### src/rtl/word_packer_pkg.sv
// Shared constants, accumulator state encoding and the count-width helper
// used by the word packer and its slot accumulator.
package word_packer_pkg;

    localparam logic MODE_PACK = 1'b0;
    localparam logic MODE_REPL = 1'b1;

    typedef enum logic {
        IDLE = 1'b0,
        FILL = 1'b1
    } acc_state_e;

    // Ceiling log2; clog2(RATIO+1) gives a count wide enough to hold RATIO.
    function automatic int clog2(input int n);
        int r;
        r = 0;
        while ((1 << r) < n) r++;
        return r;
    endfunction

endpackage

### src/rtl/packer_accum.sv
// Slot accumulator: holds partially packed words, decodes per-slot write
// enables, and presents the completed word/count on the completing beat.
module packer_accum
    import word_packer_pkg::*;
#(
    parameter int IN_W      = 4,
    parameter int RATIO     = 4,
    parameter int MSB_FIRST = 1,
    localparam int CW       = clog2(RATIO + 1)
) (
    input  logic                  clk,
    input  logic                  rst_n,
    input  logic                  acc_en,
    input  logic                  mode,
    input  logic [IN_W-1:0]       in_data,
    input  logic                  in_last,
    output logic                  done,
    output logic [RATIO*IN_W-1:0] word,
    output logic [CW-1:0]         cnt
);

    acc_state_e                   state_q, state_d;
    logic [CW-1:0]                count_q, count_d, count_inc;
    logic [RATIO-1:0][IN_W-1:0]   slots_q, slots_d, slots_wr;
    logic [RATIO-1:0]             we;
    logic                         mode_q, mode_d, eff_mode;

    // Mode is latched on the first beat of a word; later changes wait for IDLE.
    assign eff_mode  = (state_q == IDLE) ? mode : mode_q;
    assign count_inc = count_q + CW'(1);

    // Write-enable decode: slot `count` maps to a physical lane by MSB_FIRST.
    always_comb begin
        we = '0;
        for (int i = 0; i < RATIO; i++) begin
            if (MSB_FIRST != 0) we[i] = (CW'(RATIO - 1 - i) == count_q);
            else                we[i] = (CW'(i) == count_q);
        end
    end

    // Slot contents as they would be with the current word written in.
    always_comb begin
        for (int i = 0; i < RATIO; i++)
            slots_wr[i] = we[i] ? in_data : slots_q[i];
    end

    // Next-state / completion logic.
    always_comb begin
        state_d = state_q;
        count_d = count_q;
        slots_d = slots_q;
        mode_d  = mode_q;
        done    = 1'b0;
        word    = slots_wr;
        cnt     = count_inc;
        if (eff_mode == MODE_REPL) begin
            word = {RATIO{in_data}};
            cnt  = CW'(RATIO);
        end
        if (acc_en) begin
            if (eff_mode == MODE_REPL || count_inc == CW'(RATIO) || in_last) begin
                done    = 1'b1;
                state_d = IDLE;
                count_d = '0;
                slots_d = '0;
            end else begin
                state_d = FILL;
                count_d = count_inc;
                slots_d = slots_wr;
                mode_d  = eff_mode;
            end
        end
    end

    // State register; reset drops any partial word.
    always_ff @(posedge clk or negedge rst_n) begin
        if (!rst_n) begin
            state_q <= IDLE;
            count_q <= '0;
            slots_q <= '0;
            mode_q  <= MODE_PACK;
        end else begin
            state_q <= state_d;
            count_q <= count_d;
            slots_q <= slots_d;
            mode_q  <= mode_d;
        end
    end

endmodule

### src/rtl/word_packer.sv
// Packs RATIO narrow input words into one wide output word (or replicates a
// single word), with a valid/ready handshake on both sides and a registered
// output stage that sustains one beat per cycle.
module word_packer
    import word_packer_pkg::*;
#(
    parameter int IN_W      = 4,
    parameter int RATIO     = 4,
    parameter int MSB_FIRST = 1,
    localparam int CW       = clog2(RATIO + 1)
) (
    input  logic                  clk,
    input  logic                  rst_n,
    input  logic                  in_valid,
    output logic                  in_ready,
    input  logic [IN_W-1:0]       in_data,
    input  logic                  in_last,
    input  logic                  mode,
    output logic                  out_valid,
    input  logic                  out_ready,
    output logic [RATIO*IN_W-1:0] out_data,
    output logic [CW-1:0]         out_cnt,
    output logic                  out_last
);

    logic                  acc_en;
    logic                  done;
    logic [RATIO*IN_W-1:0] word;
    logic [CW-1:0]         cnt;

    // Accept whenever the output register is empty or draining this cycle.
    assign in_ready = !out_valid || out_ready;
    assign acc_en   = in_valid && in_ready;

    packer_accum #(
        .IN_W      (IN_W),
        .RATIO     (RATIO),
        .MSB_FIRST (MSB_FIRST)
    ) u_accum (
        .clk     (clk),
        .rst_n   (rst_n),
        .acc_en  (acc_en),
        .mode    (mode),
        .in_data (in_data),
        .in_last (in_last),
        .done    (done),
        .word    (word),
        .cnt     (cnt)
    );

    // Output register: load on completion (even while draining), else clear valid on consume.
    always_ff @(posedge clk or negedge rst_n) begin
        if (!rst_n) begin
            out_valid <= 1'b0;
            out_data  <= '0;
            out_cnt   <= '0;
            out_last  <= 1'b0;
        end else if (done) begin
            out_valid <= 1'b1;
            out_data  <= word;
            out_cnt   <= cnt;
            out_last  <= in_last;
        end else if (out_valid && out_ready) begin
            out_valid <= 1'b0;
        end
    end

endmodule

### config.mk
export PLATFORM = ihp-sg13g2
export DESIGN_NAME = word_packer
export DESIGN_NICKNAME = d
export VERILOG_FILES = /design/src/rtl/word_packer_pkg.sv /design/src/rtl/packer_accum.sv /design/src/rtl/word_packer.sv
export SDC_FILE = /design/constraint.sdc
export NUM_CORES = 1
export LEC_CHECK = 0
export BUFFER_PORTS_ARGS = -buffer_cell sg13g2_buf_2
export CAP_MARGIN = 20
export CORE_MARGIN = 20
export CORE_UTILIZATION = 40
export CTS_BUF_LIST = sg13g2_buf_4 sg13g2_buf_8
export DETAILED_ROUTE_END_ITERATION = 16
export GPL_TIMING_DRIVEN = 0
export HOLD_SLACK_MARGIN = 0.12
export PLACE_DENSITY = 0.7
export SYNTH_ARGS = -nofsm -noshare
export SYNTH_HDL_FRONTEND = slang
export SYNTH_HIERARCHICAL = 1
export SYNTH_SLANG_ARGS = --single-unit
### constraint.sdc
create_clock -name clk -period 3.8 [get_ports clk]
set_input_delay 0.95 -clock clk [delete_from_list [all_inputs] [get_ports clk]]
set_output_delay 0.95 -clock clk [all_outputs]
set_load 0.03 [all_outputs]
==> metrics.txt, run 1 <==
# TYPE chip_impl_metric gauge
chip_impl_info{name="status",value="complete, no violations"} 1
chip_impl_info{name="r2r_end",value="out_data[13]$_DFFE_PN0P_"} 1
chip_impl_metric{name="setup_viol_count_final",unit=""} 0
chip_impl_info{name="worstReg2RegStart",value="u_accum/count_q[0]$_DFFE_PN0P_"} 1
chip_impl_metric{name="fraction_of_synthesized_cell_area_in_xor_and_xnor_cells",unit="%"} 0
chip_impl_metric{name="die_h",unit="um"} 135
chip_impl_info{name="critPathTopFamily",value="buffers and inverters"} 1
chip_impl_info{name="min-delay-path-class",value="flop to flop"} 1
chip_impl_info{name="timing.setup.critical_path_class",value="input port to output pin"} 1
chip_impl_metric{name="worst-endpoint-arrival",unit="ps"} 1280
chip_impl_metric{name="final.min_clock_period",unit="ps"} 2230
chip_impl_metric{name="drt-wirelength-per-cell",unit="um"} 25.5
chip_impl_metric{name="synth_cell_types",unit=""} 23
chip_impl_info{name="critical_path.slowest_cell",value="sg13g2_buf_2"} 1
chip_impl_metric{name="cp_max_stage_delay",unit="ps"} 150
chip_impl_info{name="clock_tree.root_cell",value="sg13g2_buf_4"} 1
chip_impl_metric{name="synth.yosys.seq_area_share",unit="%"} 57.1
chip_impl_info{name="cp-end-kind",value="output pin"} 1
chip_impl_info{name="most_frequent_cells_in_the_layout",value="sg13g2_dfrbpq_1 (42), sg13g2_buf_2 (32), sg13g2_mux2_1 (30), sg13g2_inv_1 (21), sg13g2_nand2_1 (21)"} 1
chip_impl_metric{name="p_leak",unit="nW"} 298
chip_impl_metric{name="setup-tns-final",unit="ps"} 0
chip_impl_metric{name="synthSimpleGateAreaFrac",unit="%"} 14.0
chip_impl_metric{name="reg2reg_setup_slack",unit="ps"} 2050
chip_impl_metric{name="skew",unit="ps"} 5.61
chip_impl_metric{name="required_time_at_the_worst_slack_endpoint",unit="ps"} 2850
chip_impl_metric{name="slew_headroom",unit="%"} 90.3
chip_impl_metric{name="port_buffers",unit=""} 31
chip_impl_metric{name="clk_latency",unit="ps"} 230
chip_impl_info{name="synthTopCellsByArea",value="sg13g2_dfrbpq_1 (57%), sg13g2_mux2_1 (15%), sg13g2_o21ai_1 (4.8%)"} 1
chip_impl_metric{name="die_area",unit="sq um"} 18200
chip_impl_metric{name="clkSlewWorstSetupHoldPaths",unit="ps"} 40
chip_impl_info{name="crit_path_cell_trace",value="buf_2, nand2b_1, buf_2"} 1
chip_impl_metric{name="drive_gt1_share",unit="%"} 21.6
chip_impl_metric{name="drc_errors",unit=""} 0
chip_impl_metric{name="worstRegToRegCells",unit=""} 10
chip_impl_info{name="layout_commonest_cell",value="sg13g2_dfrbpq_1"} 1
chip_impl_metric{name="synth.mux.area_fraction",unit="%"} 15.7
chip_impl_metric{name="syn_inst",unit=""} 177
chip_impl_info{name="tritoncts",value="built"} 1
chip_impl_metric{name="timing.final.hold_violations",unit=""} 0
chip_impl_metric{name="hold-worst-slack",unit="ps"} 274
chip_impl_metric{name="worst-path-max-fanout",unit=""} 3
chip_impl_metric{name="detail_route.wirelength",unit="um"} 6020
chip_impl_metric{name="max_cap_violations",unit=""} 0
chip_impl_metric{name="irDropWorstVdd",unit="mV"} 2.32
chip_impl_metric{name="global_route.overflow_total",unit=""} 0
chip_impl_metric{name="antenna_violations_before_repair",unit=""} 0
chip_impl_metric{name="viasPerCell",unit=""} 5.64
chip_impl_metric{name="final_net_count",unit=""} 242
chip_impl_metric{name="synth_warnings",unit=""} 4
chip_impl_metric{name="achievable-frequency",unit="MHz"} 448
chip_impl_metric{name="floorplan.initialDensity",unit="%"} 42.0
chip_impl_metric{name="cts_resized",unit=""} 0
chip_impl_metric{name="htree_num_levels",unit=""} 3
chip_impl_metric{name="synth.avg_cell_area",unit="sq um"} 20.4
chip_impl_metric{name="instances_no_fill",unit=""} 236
chip_impl_info{name="hold_path_end",value="u_accum/mode_q$_DFFE_PN0P_"} 1
chip_impl_metric{name="tap-cell-count",unit=""} 0
chip_impl_metric{name="tritoncts.num_buffers",unit=""} 9
chip_impl_metric{name="area.growth.synth_to_final",unit="%"} 14.9
chip_impl_metric{name="drt.antenna.violating_nets",unit=""} 0
chip_impl_metric{name="grt.total_usage",unit="%"} 4.80
chip_impl_metric{name="postSynthNetCount",unit=""} 187
chip_impl_metric{name="first_global_vias",unit=""} 1479
chip_impl_metric{name="post-synth-top-area-fraction",unit="%"} 57.1
chip_impl_info{name="cp_common_cell",value="sg13g2_buf_2"} 1
chip_impl_metric{name="hpwlAfterDp",unit="um"} 4600
chip_impl_metric{name="worstMarginPinSlew",unit="ps"} 243
chip_impl_metric{name="dpl.cell_count",unit=""} 221
chip_impl_info{name="synth_top_area_cell",value="sg13g2_dfrbpq_1"} 1
chip_impl_metric{name="power.density",unit="nW/um^2"} 292
chip_impl_metric{name="largest_net_degree_at_the_start_of_global_routing",unit=""} 9
chip_impl_metric{name="clock_sinks",unit=""} 42
chip_impl_metric{name="iteration_count_of_the_initial_detailed_routing_pass",unit=""} 4
chip_impl_metric{name="final_worst_path_cycle_share",unit="%"} 58.7
chip_impl_metric{name="syn_area",unit="sq um"} 3610
chip_impl_metric{name="detailedRoute.firstIterationViolations",unit=""} 76
chip_impl_metric{name="worst-path-buf-inv",unit=""} 2
chip_impl_metric{name="via_count",unit=""} 1330
chip_impl_info{name="unrepaired_setup_endpoints_after_global_routing",value="false"} 1
chip_impl_metric{name="die_w",unit="um"} 135
chip_impl_metric{name="max_fanout_violation_count",unit=""} 0
chip_impl_metric{name="worst_hold_path.num_cells",unit=""} 1
chip_impl_metric{name="global_route_wire_length_before_repair",unit="um"} 9220
chip_impl_metric{name="synth-compound-area-share",unit="%"} 6.99
chip_impl_metric{name="core_area",unit="sq um"} 8580
chip_impl_metric{name="cts-hold-fix-buffers",unit=""} 0
chip_impl_metric{name="synth-seq-cells",unit=""} 42
chip_impl_metric{name="postCtsSetupRepairBufs",unit=""} 0
chip_impl_metric{name="gp_routability_congestion",unit=""} 0.486
chip_impl_metric{name="diodes",unit=""} 0
chip_impl_info{name="hold_path.startpoint",value="u_accum/mode_q$_DFFE_PN0P_"} 1
chip_impl_info{name="critPathLaunchType",value="input port"} 1
chip_impl_info{name="dominant_combinational_cell_family_by_area_after_synthesis",value="multiplexers"} 1
chip_impl_metric{name="ioPinCount",unit=""} 32
chip_impl_metric{name="cts_buffer_depth",unit=""} 2
chip_impl_metric{name="final_max_slew_viol_count",unit=""} 0
chip_impl_metric{name="placement_rows",unit=""} 24
## where the power goes
part,total [mW],internal [mW],switching (mW)
combinational,0.279,0.127,0.152
sequential,0.742,0.713,0.0285
clock,0.190,0.0916,0.0985
total,1.21,0.932,0.279
## flip-flops by register name, summed over array words and instances (netlist names)
name / count
u_accum/count_q: 3
u_accum/state_q: 1
out_data: 16
out_last: 1
out_valid: 1
u_accum/slots_q: 16
u_accum/mode_q: 1
out_cnt: 3
## routing by layer
layer / routed length (um) / part of all wire [%] / vias to the layer above / track usage (%)
Metal1: - / - / 739 / -
Metal2: 3170 / 53 / 583 / 11.4
Metal5: 0 / 0 / - / 0
Metal4: 18 / 0.30 / 0 / 0
Metal3: 2830 / 47 / 8 / 8.19
## worst max path at each step
| stage | cells after the start | startpoint | endpoint | slack [ps] |
|---|---|---|---|---|
| 6_report | 3 | out_ready | in_ready | 1570 |
| 5_1_grt | 3 | out_ready | in_ready | 1540 |
| 4_1_cts | 3 | out_ready | in_ready | 1550 |
| 3_5_place_dp | 8 | out_ready | out_last$_DFFE_PN0P_ | 1390 |
| 3_3_place_gp | 3 | out_ready | in_ready | 1570 |
| 2_1_floorplan | 1 | out_ready | in_ready | 1700 |
## cell type report
class,count,area [sq um]
multi-input combinational,114,1320
clock buffer,9,131
fill,509,4430
buffer,6,143
sequential,42,2060
timing repair buffer,44,376
clock inverter,6,32.7
inverter,15,81.6
## kinds of logic after synthesis
group,Yosys count
buf+inv,21
mux,31
compound gates,26
flops,42
simple gates,57
## synth_stat cells
cell,instances
sg13g2_nor2b_1,3
sg13g2_a22oi_1,1
sg13g2_inv_1,15
sg13g2_nor2_1,8
sg13g2_nand2b_1,6
sg13g2_o21ai_1,19
sg13g2_dfrbpq_1,42
sg13g2_nand2_1,21
sg13g2_nor2_2,1
sg13g2_buf_2,1
sg13g2_nor3_1,5
sg13g2_or2_1,1
sg13g2_buf_16,2
sg13g2_nor3_2,1
sg13g2_and2_1,6
sg13g2_mux2_1,30
sg13g2_nor4_2,2
sg13g2_a21oi_1,2
sg13g2_nand3_1,1
sg13g2_a21o_1,4
sg13g2_nand3b_1,2
sg13g2_mux2_2,1
sg13g2_buf_4,3
## through the flow
step	total power [mW]	setup WS (ps)	utilization, %	cell area (sq um)
finish	1.21	1570	48.3	4140
CTS	1.22	1550	48.3	4140
floorplan	0.937	1700	-	3610
global route	1.26	1540	48.3	4140
global placement	1.02	1570	45.3	3890
detailed placement	1.03	1390	46.4	3980
(Power assumes the default switching activity.)
==> run 2: changes to the inputs <==
--- a/config.mk
+++ b/config.mk
@@ -13,7 +13,7 @@
 export DETAILED_ROUTE_END_ITERATION = 16
 export GPL_TIMING_DRIVEN = 0
 export HOLD_SLACK_MARGIN = 0.12
-export PLACE_DENSITY = 0.7
+export PLACE_DENSITY = 0.72
 export SYNTH_ARGS = -nofsm -noshare
 export SYNTH_HDL_FRONTEND = slang
 export SYNTH_HIERARCHICAL = 1
==> constraint.sdc (replaced) <==
create_clock -name clk -period 1.9 [get_ports clk]
set_input_delay 0.475 -clock clk [delete_from_list [all_inputs] [get_ports clk]]
set_output_delay 0.475 -clock clk [all_outputs]
set_load 0.03 [all_outputs]
==> run 2 against run 1 <==
Compared with the run above:
- global-route usage about the same
- critical path depth increased by 7
- die area unchanged
- largest power group unchanged
- wire length decreased by 0.12%
- worst hold slack improved by 1.9 ps
- total power grew 100%
- cell area unchanged
- clock-buffer cell count unchanged
- first-iteration DRC count shrank 25%
- final cell count did not move
==> metrics.txt, run 2 (synthesis gave the netlist of run 1 again) <==
# TYPE chip_impl_metric gauge
chip_impl_info{name="status",value="complete, no violations"} 1
chip_impl_metric{name="required_time_at_the_worst_slack_endpoint",unit="ps"} 2010
chip_impl_metric{name="global_route_wire_length_before_repair",unit="um"} 9320
chip_impl_metric{name="tap-cell-count",unit=""} 0
chip_impl_metric{name="cts-hold-fix-buffers",unit=""} 0
chip_impl_info{name="unrepaired_setup_endpoints_after_global_routing",value="false"} 1
chip_impl_metric{name="post_dp_cell_area",unit="sq um"} 3980
chip_impl_info{name="worstSetupEndpoint",value="out_cnt[1]$_DFFE_PN0P_"} 1
chip_impl_metric{name="final_max_slew_viol_count",unit=""} 0
chip_impl_metric{name="slew_headroom",unit="%"} 90.3
chip_impl_metric{name="postCtsSetupRepairBufs",unit=""} 0
chip_impl_metric{name="die_h",unit="um"} 135
chip_impl_metric{name="detailedPlace.worstSlack",unit="ps"} -36.5
chip_impl_metric{name="cts_buffer_depth",unit=""} 2
chip_impl_info{name="most_frequent_cells_in_the_layout",value="sg13g2_dfrbpq_1 (42), sg13g2_buf_2 (32), sg13g2_mux2_1 (30), sg13g2_inv_1 (21), sg13g2_nand2_1 (21)"} 1
chip_impl_metric{name="max_fanout_violation_count",unit=""} 0
chip_impl_info{name="tritoncts",value="built"} 1
chip_impl_metric{name="htree_num_levels",unit=""} 3
chip_impl_metric{name="diodes",unit=""} 0
chip_impl_info{name="r2r_end",value="out_cnt[1]$_DFFE_PN0P_"} 1
chip_impl_metric{name="drt-wirelength-per-cell",unit="um"} 25.5
chip_impl_metric{name="area.growth.synth_to_final",unit="%"} 14.9
chip_impl_metric{name="viasPerCell",unit=""} 5.86
chip_impl_metric{name="port_buffers",unit=""} 31
chip_impl_metric{name="via_count",unit=""} 1383
chip_impl_metric{name="drive_gt1_share",unit="%"} 21.6
chip_impl_metric{name="irDropWorstVdd",unit="mV"} 8.95
chip_impl_info{name="worstReg2RegStart",value="u_accum/count_q[0]$_DFFE_PN0P_"} 1
chip_impl_metric{name="clock_sinks",unit=""} 42
chip_impl_metric{name="clkSlewWorstSetupHoldPaths",unit="ps"} 40
chip_impl_metric{name="drt.antenna.violating_nets",unit=""} 0
chip_impl_metric{name="largest_net_degree_at_the_start_of_global_routing",unit=""} 9
chip_impl_metric{name="ioPinCount",unit=""} 32
chip_impl_metric{name="worst-path-max-fanout",unit=""} 8
chip_impl_metric{name="detail_route.wirelength",unit="um"} 6010
chip_impl_metric{name="cts_resized",unit=""} 0
chip_impl_info{name="clock_tree.root_cell",value="sg13g2_buf_4"} 1
chip_impl_metric{name="worstMarginPinSlew",unit="ps"} 243
chip_impl_info{name="layout_commonest_cell",value="sg13g2_dfrbpq_1"} 1
chip_impl_metric{name="p_leak",unit="nW"} 304
chip_impl_info{name="cp-end-kind",value="flop"} 1
chip_impl_metric{name="worst-endpoint-arrival",unit="ps"} 1870
chip_impl_metric{name="die_w",unit="um"} 135
chip_impl_info{name="timing.setup.critical_path_class",value="flop to flop"} 1
chip_impl_metric{name="placement_rows",unit=""} 24
chip_impl_metric{name="setup_slack",unit="ps"} 145
chip_impl_metric{name="die_area",unit="sq um"} 18200
chip_impl_metric{name="setup-tns-final",unit="ps"} 0
chip_impl_metric{name="achievable-frequency",unit="MHz"} 570
chip_impl_metric{name="skew",unit="ps"} 3.69
chip_impl_metric{name="floorplan.initialDensity",unit="%"} 42.0
chip_impl_metric{name="hpwlAfterDp",unit="um"} 4660
chip_impl_metric{name="final_net_count",unit=""} 242
chip_impl_metric{name="worstRegToRegCells",unit=""} 10
chip_impl_metric{name="finish.instance_area",unit="sq um"} 4140
chip_impl_metric{name="grt.total_usage",unit="%"} 4.80
chip_impl_metric{name="setup_viol_count_final",unit=""} 0
chip_impl_metric{name="final_worst_path_cycle_share",unit="%"} 92.4
chip_impl_metric{name="antenna_violations_before_repair",unit=""} 0
chip_impl_metric{name="tritoncts.num_buffers",unit=""} 9
chip_impl_metric{name="detailedRoute.firstIterationViolations",unit=""} 57
chip_impl_metric{name="clk_latency",unit="ps"} 230
chip_impl_info{name="largestRegisters",value="out_data: 16 flops, u_accum/slots_q: 16 flops"} 1
chip_impl_metric{name="timing.final.hold_violations",unit=""} 0
chip_impl_info{name="worstSetupStartpoint",value="u_accum/count_q[0]$_DFFE_PN0P_"} 1
chip_impl_metric{name="core_area",unit="sq um"} 8580
chip_impl_metric{name="power.density",unit="nW/um^2"} 586
chip_impl_metric{name="drc_errors",unit=""} 0
chip_impl_info{name="critPathLaunchType",value="flop"} 1
chip_impl_metric{name="reg2reg_setup_slack",unit="ps"} 140
chip_impl_metric{name="gp_routability_congestion",unit=""} 0.483
chip_impl_metric{name="iteration_count_of_the_initial_detailed_routing_pass",unit=""} 4
chip_impl_metric{name="max_cap_violations",unit=""} 0
chip_impl_metric{name="global_route.overflow_total",unit=""} 0
chip_impl_info{name="min-delay-path-class",value="flop to flop"} 1
chip_impl_metric{name="first_global_vias",unit=""} 1491
chip_impl_metric{name="final.min_clock_period",unit="ps"} 1760
==> run 2: cell type report <==
| type | instances | area (sq um) |
|---|---|---|
| Inverter | 15 | 81.6 |
| Fill cell | 481 | 4430 |
| Sequential cell | 42 | 2060 |
| Multi-Input combinational cell | 114 | 1320 |
| Timing Repair Buffer | 44 | 376 |
| Buffer | 6 | 143 |
| Clock buffer | 9 | 131 |
| Clock inverter | 6 | 32.7 |
==> run 2: through the flow <==
step                      utilization (%)  power, mW  instances  hold slack [ps]
after detailed placement             46.4       2.07        221              265
after CTS                            48.3       2.45        236              279
after global routing                 48.3       2.52        236              285
after global placement               45.3       2.05        208              264
after floorplan                         -       1.87        177              255
final                                48.3       2.43        236              276
==> run 2: worst min path at each step <==
stage / startpoint / end / slack [ps] / depth (start not counted)
finish: u_accum/slots_q[3]$_DFFE_PN0P_ / u_accum/slots_q[3]$_DFFE_PN0P_ / 280 / 1
global route: u_accum/slots_q[1]$_DFFE_PN0P_ / u_accum/slots_q[1]$_DFFE_PN0P_ / 290 / 1
CTS: u_accum/slots_q[1]$_DFFE_PN0P_ / u_accum/slots_q[1]$_DFFE_PN0P_ / 280 / 1
detailed placement: u_accum/slots_q[1]$_DFFE_PN0P_ / u_accum/slots_q[1]$_DFFE_PN0P_ / 260 / 1
global placement: u_accum/slots_q[0]$_DFFE_PN0P_ / u_accum/slots_q[0]$_DFFE_PN0P_ / 260 / 1
floorplan: u_accum/mode_q$_DFFE_PN0P_ / u_accum/mode_q$_DFFE_PN0P_ / 250 / 1
==> run 2: report_power, final <==
group,switching (mW),internal [mW]
clock,0.200,0.183
combinational,0.303,0.254
sequential,0.0596,1.43
total,0.563,1.86
==> run 2: layer usage <==
layer	vias up	wire (um)	share of wire, %	global-route usage (%)
Metal1	744	-	-	-
Metal2	617	2900	48	11.0
Metal3	22	3000	50	8.44
Metal4	0	110	1.8	0
Metal5	-	0	0	0
==> run 2: critical path, stage by stage, from the launching register on <==
cell and delay [ps]:
sg13g2_dfrbpq_1 180, sg13g2_buf_4 80, sg13g2_buf_1 150, sg13g2_nand3b_1 140
sg13g2_nand3b_1 70, sg13g2_buf_4 110, sg13g2_nand2_1 130, sg13g2_inv_1 210
sg13g2_buf_16 130, sg13g2_buf_1 210, sg13g2_mux2_1 210
==> run 3: changes to the inputs <==
--- a/config.mk
+++ b/config.mk
@@ -7,7 +7,6 @@
 export LEC_CHECK = 0
 export BUFFER_PORTS_ARGS = -buffer_cell sg13g2_buf_2
 export CAP_MARGIN = 20
-export CORE_MARGIN = 20
 export CORE_UTILIZATION = 40
 export CTS_BUF_LIST = sg13g2_buf_4 sg13g2_buf_8
 export DETAILED_ROUTE_END_ITERATION = 16
==> run 3 against run 2 <==
Compared with the run above:
- critical path depth did not move
- setup slack improved by 65 ps
- sequential cell count did not move
- first-iteration DRC count rose by 39%
- wire length fell by 1.3%
- core utilization rose by 0.11 points
- register-to-register slack improved by 60 ps
- clock-buffer cell count did not move
- via count fell by 1.3%
- clock skew rose by 0.99 ps
- largest power group unchanged
- final cell count rose by 0.42%
==> metrics.txt, run 3 (synthesis gave the netlist of run 1 again) <==
# TYPE chip_impl_metric gauge
chip_impl_info{name="status",value="complete, no violations"} 1
chip_impl_metric{name="ioPinCount",unit=""} 32
chip_impl_metric{name="skew",unit="ps"} 4.68
chip_impl_metric{name="worstMarginPinSlew",unit="ps"} 241
chip_impl_metric{name="final_max_slew_viol_count",unit=""} 0
chip_impl_metric{name="core_area",unit="sq um"} 8580
chip_impl_metric{name="clock_sinks",unit=""} 42
chip_impl_info{name="largestRegisters",value="out_data: 16 flops, u_accum/slots_q: 16 flops"} 1
chip_impl_metric{name="final_net_count",unit=""} 243
chip_impl_metric{name="die_area",unit="sq um"} 16900
chip_impl_metric{name="worst-path-max-fanout",unit=""} 8
chip_impl_info{name="clock_tree.root_cell",value="sg13g2_buf_4"} 1
chip_impl_metric{name="worstRegToRegCells",unit=""} 10
chip_impl_info{name="critPathLaunchType",value="flop"} 1
chip_impl_metric{name="hold-worst-slack",unit="ps"} 277
chip_impl_metric{name="via_count",unit=""} 1365
chip_impl_metric{name="worst-path-buf-inv",unit=""} 6
chip_impl_info{name="worstReg2RegStart",value="u_accum/count_q[0]$_DFFE_PN0P_"} 1
chip_impl_info{name="top_layer",value="Metal4"} 1
chip_impl_metric{name="layout.area.seq",unit="sq um"} 2060
chip_impl_metric{name="largest_net_degree_at_the_start_of_global_routing",unit=""} 9
chip_impl_metric{name="tap-cell-count",unit=""} 0
chip_impl_info{name="cp-end-kind",value="flop"} 1
chip_impl_metric{name="tritoncts.num_buffers",unit=""} 9
chip_impl_metric{name="worst_hold_path.num_cells",unit=""} 1
chip_impl_info{name="critPathTopFamily",value="buffers and inverters"} 1
chip_impl_info{name="critical_path.slowest_cell",value="sg13g2_buf_1"} 1
chip_impl_metric{name="achievable-frequency",unit="MHz"} 592
chip_impl_info{name="crit_path_cell_trace",value="buf_4, buf_1, nand3b_1, nand3b_1, buf_4, nand2_1, inv_2, buf_16, buf_1, mux2_1"} 1
chip_impl_metric{name="nFillCells",unit=""} 500
chip_impl_metric{name="cts_buffer_depth",unit=""} 2
chip_impl_metric{name="global_route_wire_length_before_repair",unit="um"} 9550
chip_impl_metric{name="detailedRoute.firstIterationViolations",unit=""} 79
chip_impl_metric{name="max_cap_violations",unit=""} 0
chip_impl_info{name="hold_path_end",value="u_accum/mode_q$_DFFE_PN0P_"} 1
chip_impl_metric{name="setup_slack",unit="ps"} 209
chip_impl_metric{name="power.density",unit="nW/um^2"} 584
chip_impl_metric{name="global_route.overflow_total",unit=""} 0
chip_impl_info{name="hold_path.startpoint",value="u_accum/mode_q$_DFFE_PN0P_"} 1
chip_impl_metric{name="clkSlewWorstSetupHoldPaths",unit="ps"} 40
chip_impl_metric{name="post_dp_cell_area",unit="sq um"} 3990
chip_impl_metric{name="drc_errors",unit=""} 0
chip_impl_info{name="min-delay-path-class",value="flop to flop"} 1
chip_impl_metric{name="antenna_violations_before_repair",unit=""} 0
chip_impl_metric{name="multi_input_area",unit="sq um"} 1320
chip_impl_metric{name="wl_metal2",unit="um"} 3130
chip_impl_metric{name="irDropWorstVdd",unit="mV"} 2.64
chip_impl_info{name="layout_commonest_cell",value="sg13g2_dfrbpq_1"} 1
chip_impl_metric{name="drt-wirelength-per-cell",unit="um"} 25.0
chip_impl_metric{name="reg2reg_setup_slack",unit="ps"} 210
chip_impl_info{name="most_frequent_cells_in_the_layout",value="sg13g2_dfrbpq_1 (42), sg13g2_buf_2 (32), sg13g2_mux2_1 (30), sg13g2_nand2_1 (21), sg13g2_inv_1 (20)"} 1
chip_impl_metric{name="detailroute.wirelength.metal4",unit="um"} 54
chip_impl_metric{name="die_w",unit="um"} 130
chip_impl_metric{name="detailedPlace.worstSlack",unit="ps"} -31.3
chip_impl_metric{name="hpwlAfterDp",unit="um"} 4600
chip_impl_metric{name="gp_routability_congestion",unit=""} 0.485
chip_impl_metric{name="first_global_vias",unit=""} 1471
chip_impl_metric{name="diodes",unit=""} 0
chip_impl_metric{name="detailroute.wirelength.metal3",unit="um"} 2750
chip_impl_metric{name="die_h",unit="um"} 130
chip_impl_metric{name="port_buffers",unit=""} 31
chip_impl_metric{name="cp_max_stage_delay",unit="ps"} 210
chip_impl_metric{name="slew_headroom",unit="%"} 90.4
chip_impl_info{name="timing.setup.critical_path_class",value="flop to flop"} 1
chip_impl_metric{name="clk_latency",unit="ps"} 230
chip_impl_metric{name="area.growth.synth_to_final",unit="%"} 15.2
chip_impl_metric{name="setup_viol_count_final",unit=""} 0
chip_impl_metric{name="timing.final.hold_violations",unit=""} 0
chip_impl_metric{name="placement_rows",unit=""} 24
chip_impl_metric{name="worst-endpoint-arrival",unit="ps"} 1800
chip_impl_metric{name="final_worst_path_cycle_share",unit="%"} 89.0
chip_impl_info{name="r2r_end",value="out_data[13]$_DFFE_PN0P_"} 1
chip_impl_info{name="unrepaired_setup_endpoints_after_global_routing",value="false"} 1
chip_impl_metric{name="max_fanout_violation_count",unit=""} 0
chip_impl_metric{name="cts-hold-fix-buffers",unit=""} 0
chip_impl_metric{name="post-layout-total-power",unit="mW"} 2.42
chip_impl_metric{name="final.min_clock_period",unit="ps"} 1690
chip_impl_metric{name="floorplan.initialDensity",unit="%"} 42.0
chip_impl_metric{name="iteration_count_of_the_initial_detailed_routing_pass",unit=""} 4
chip_impl_metric{name="drt.antenna.violating_nets",unit=""} 0
chip_impl_metric{name="detail_route.wirelength",unit="um"} 5930
chip_impl_info{name="tritoncts",value="built"} 1
chip_impl_metric{name="finish.instance_area",unit="sq um"} 4150
chip_impl_metric{name="drive_gt1_share",unit="%"} 21.9
chip_impl_metric{name="p_leak",unit="nW"} 298
chip_impl_metric{name="viasPerCell",unit=""} 5.76
chip_impl_metric{name="grt.total_usage",unit="%"} 5.20
chip_impl_metric{name="required_time_at_the_worst_slack_endpoint",unit="ps"} 2010
chip_impl_metric{name="htree_num_levels",unit=""} 3
## run 3: cell types whose count changed in the layout (fill, tap and decap cells not counted)
cell          change
sg13g2_inv_2      +1
sg13g2_inv_1      -1
sg13g2_buf_1      +1
## run 3: metrics by stage
step	util, %	TNS [ps]	std cells
after floorplan	-	0	177
after global placement	45.3	0	208
after detailed placement	46.5	-233	222
after CTS	48.4	0	237
after global routing	48.4	0	237
final	48.4	0	237
## run 3: power breakdown
part	switching (mW)	internal (mW)
registers	0.0560	1.43
clock network	0.197	0.183
logic	0.307	0.255
## run 3: final cells by class
cell class	count	area share [%]
plain buffers	6	3.45
clock buffers	9	3.15
clock inverters	6	0.786
inverters	15	2.01
multi-input cells	114	31.8
flip-flops and latches	42	49.5
repair buffers	45	9.22
## run 3: layer usage
metal	GRT usage, %	up-vias
Metal1	-	752
Metal2	12.7	597
Metal3	8.56	16
Metal4	0	0
Metal5	0	-
## run 3: worst max path at each step
stage / from / to / slack [ps] / cells past startpoint
after global placement: out_ready / out_cnt[2]$_DFFE_PN0P_ / 260 / 7
after CTS: u_accum/count_q[0]$_DFFE_PN0P_ / out_data[13]$_DFFE_PN0P_ / 120 / 10
after detailed placement: out_ready / out_last$_DFFE_PN0P_ / -30 / 8
after floorplan: out_ready / out_cnt[0]$_DFFE_PN0P_ / 410 / 6
after global routing: u_accum/count_q[0]$_DFFE_PN0P_ / out_data[13]$_DFFE_PN0P_ / 70 / 10
final: u_accum/count_q[0]$_DFFE_PN0P_ / out_data[13]$_DFFE_PN0P_ / 210 / 10
## run 3: timing repair
action	4_1_cts	5_1_grt
setup buffers	0	0
gates resized for setup	0	1
endpoints found under the setup margin	0	7
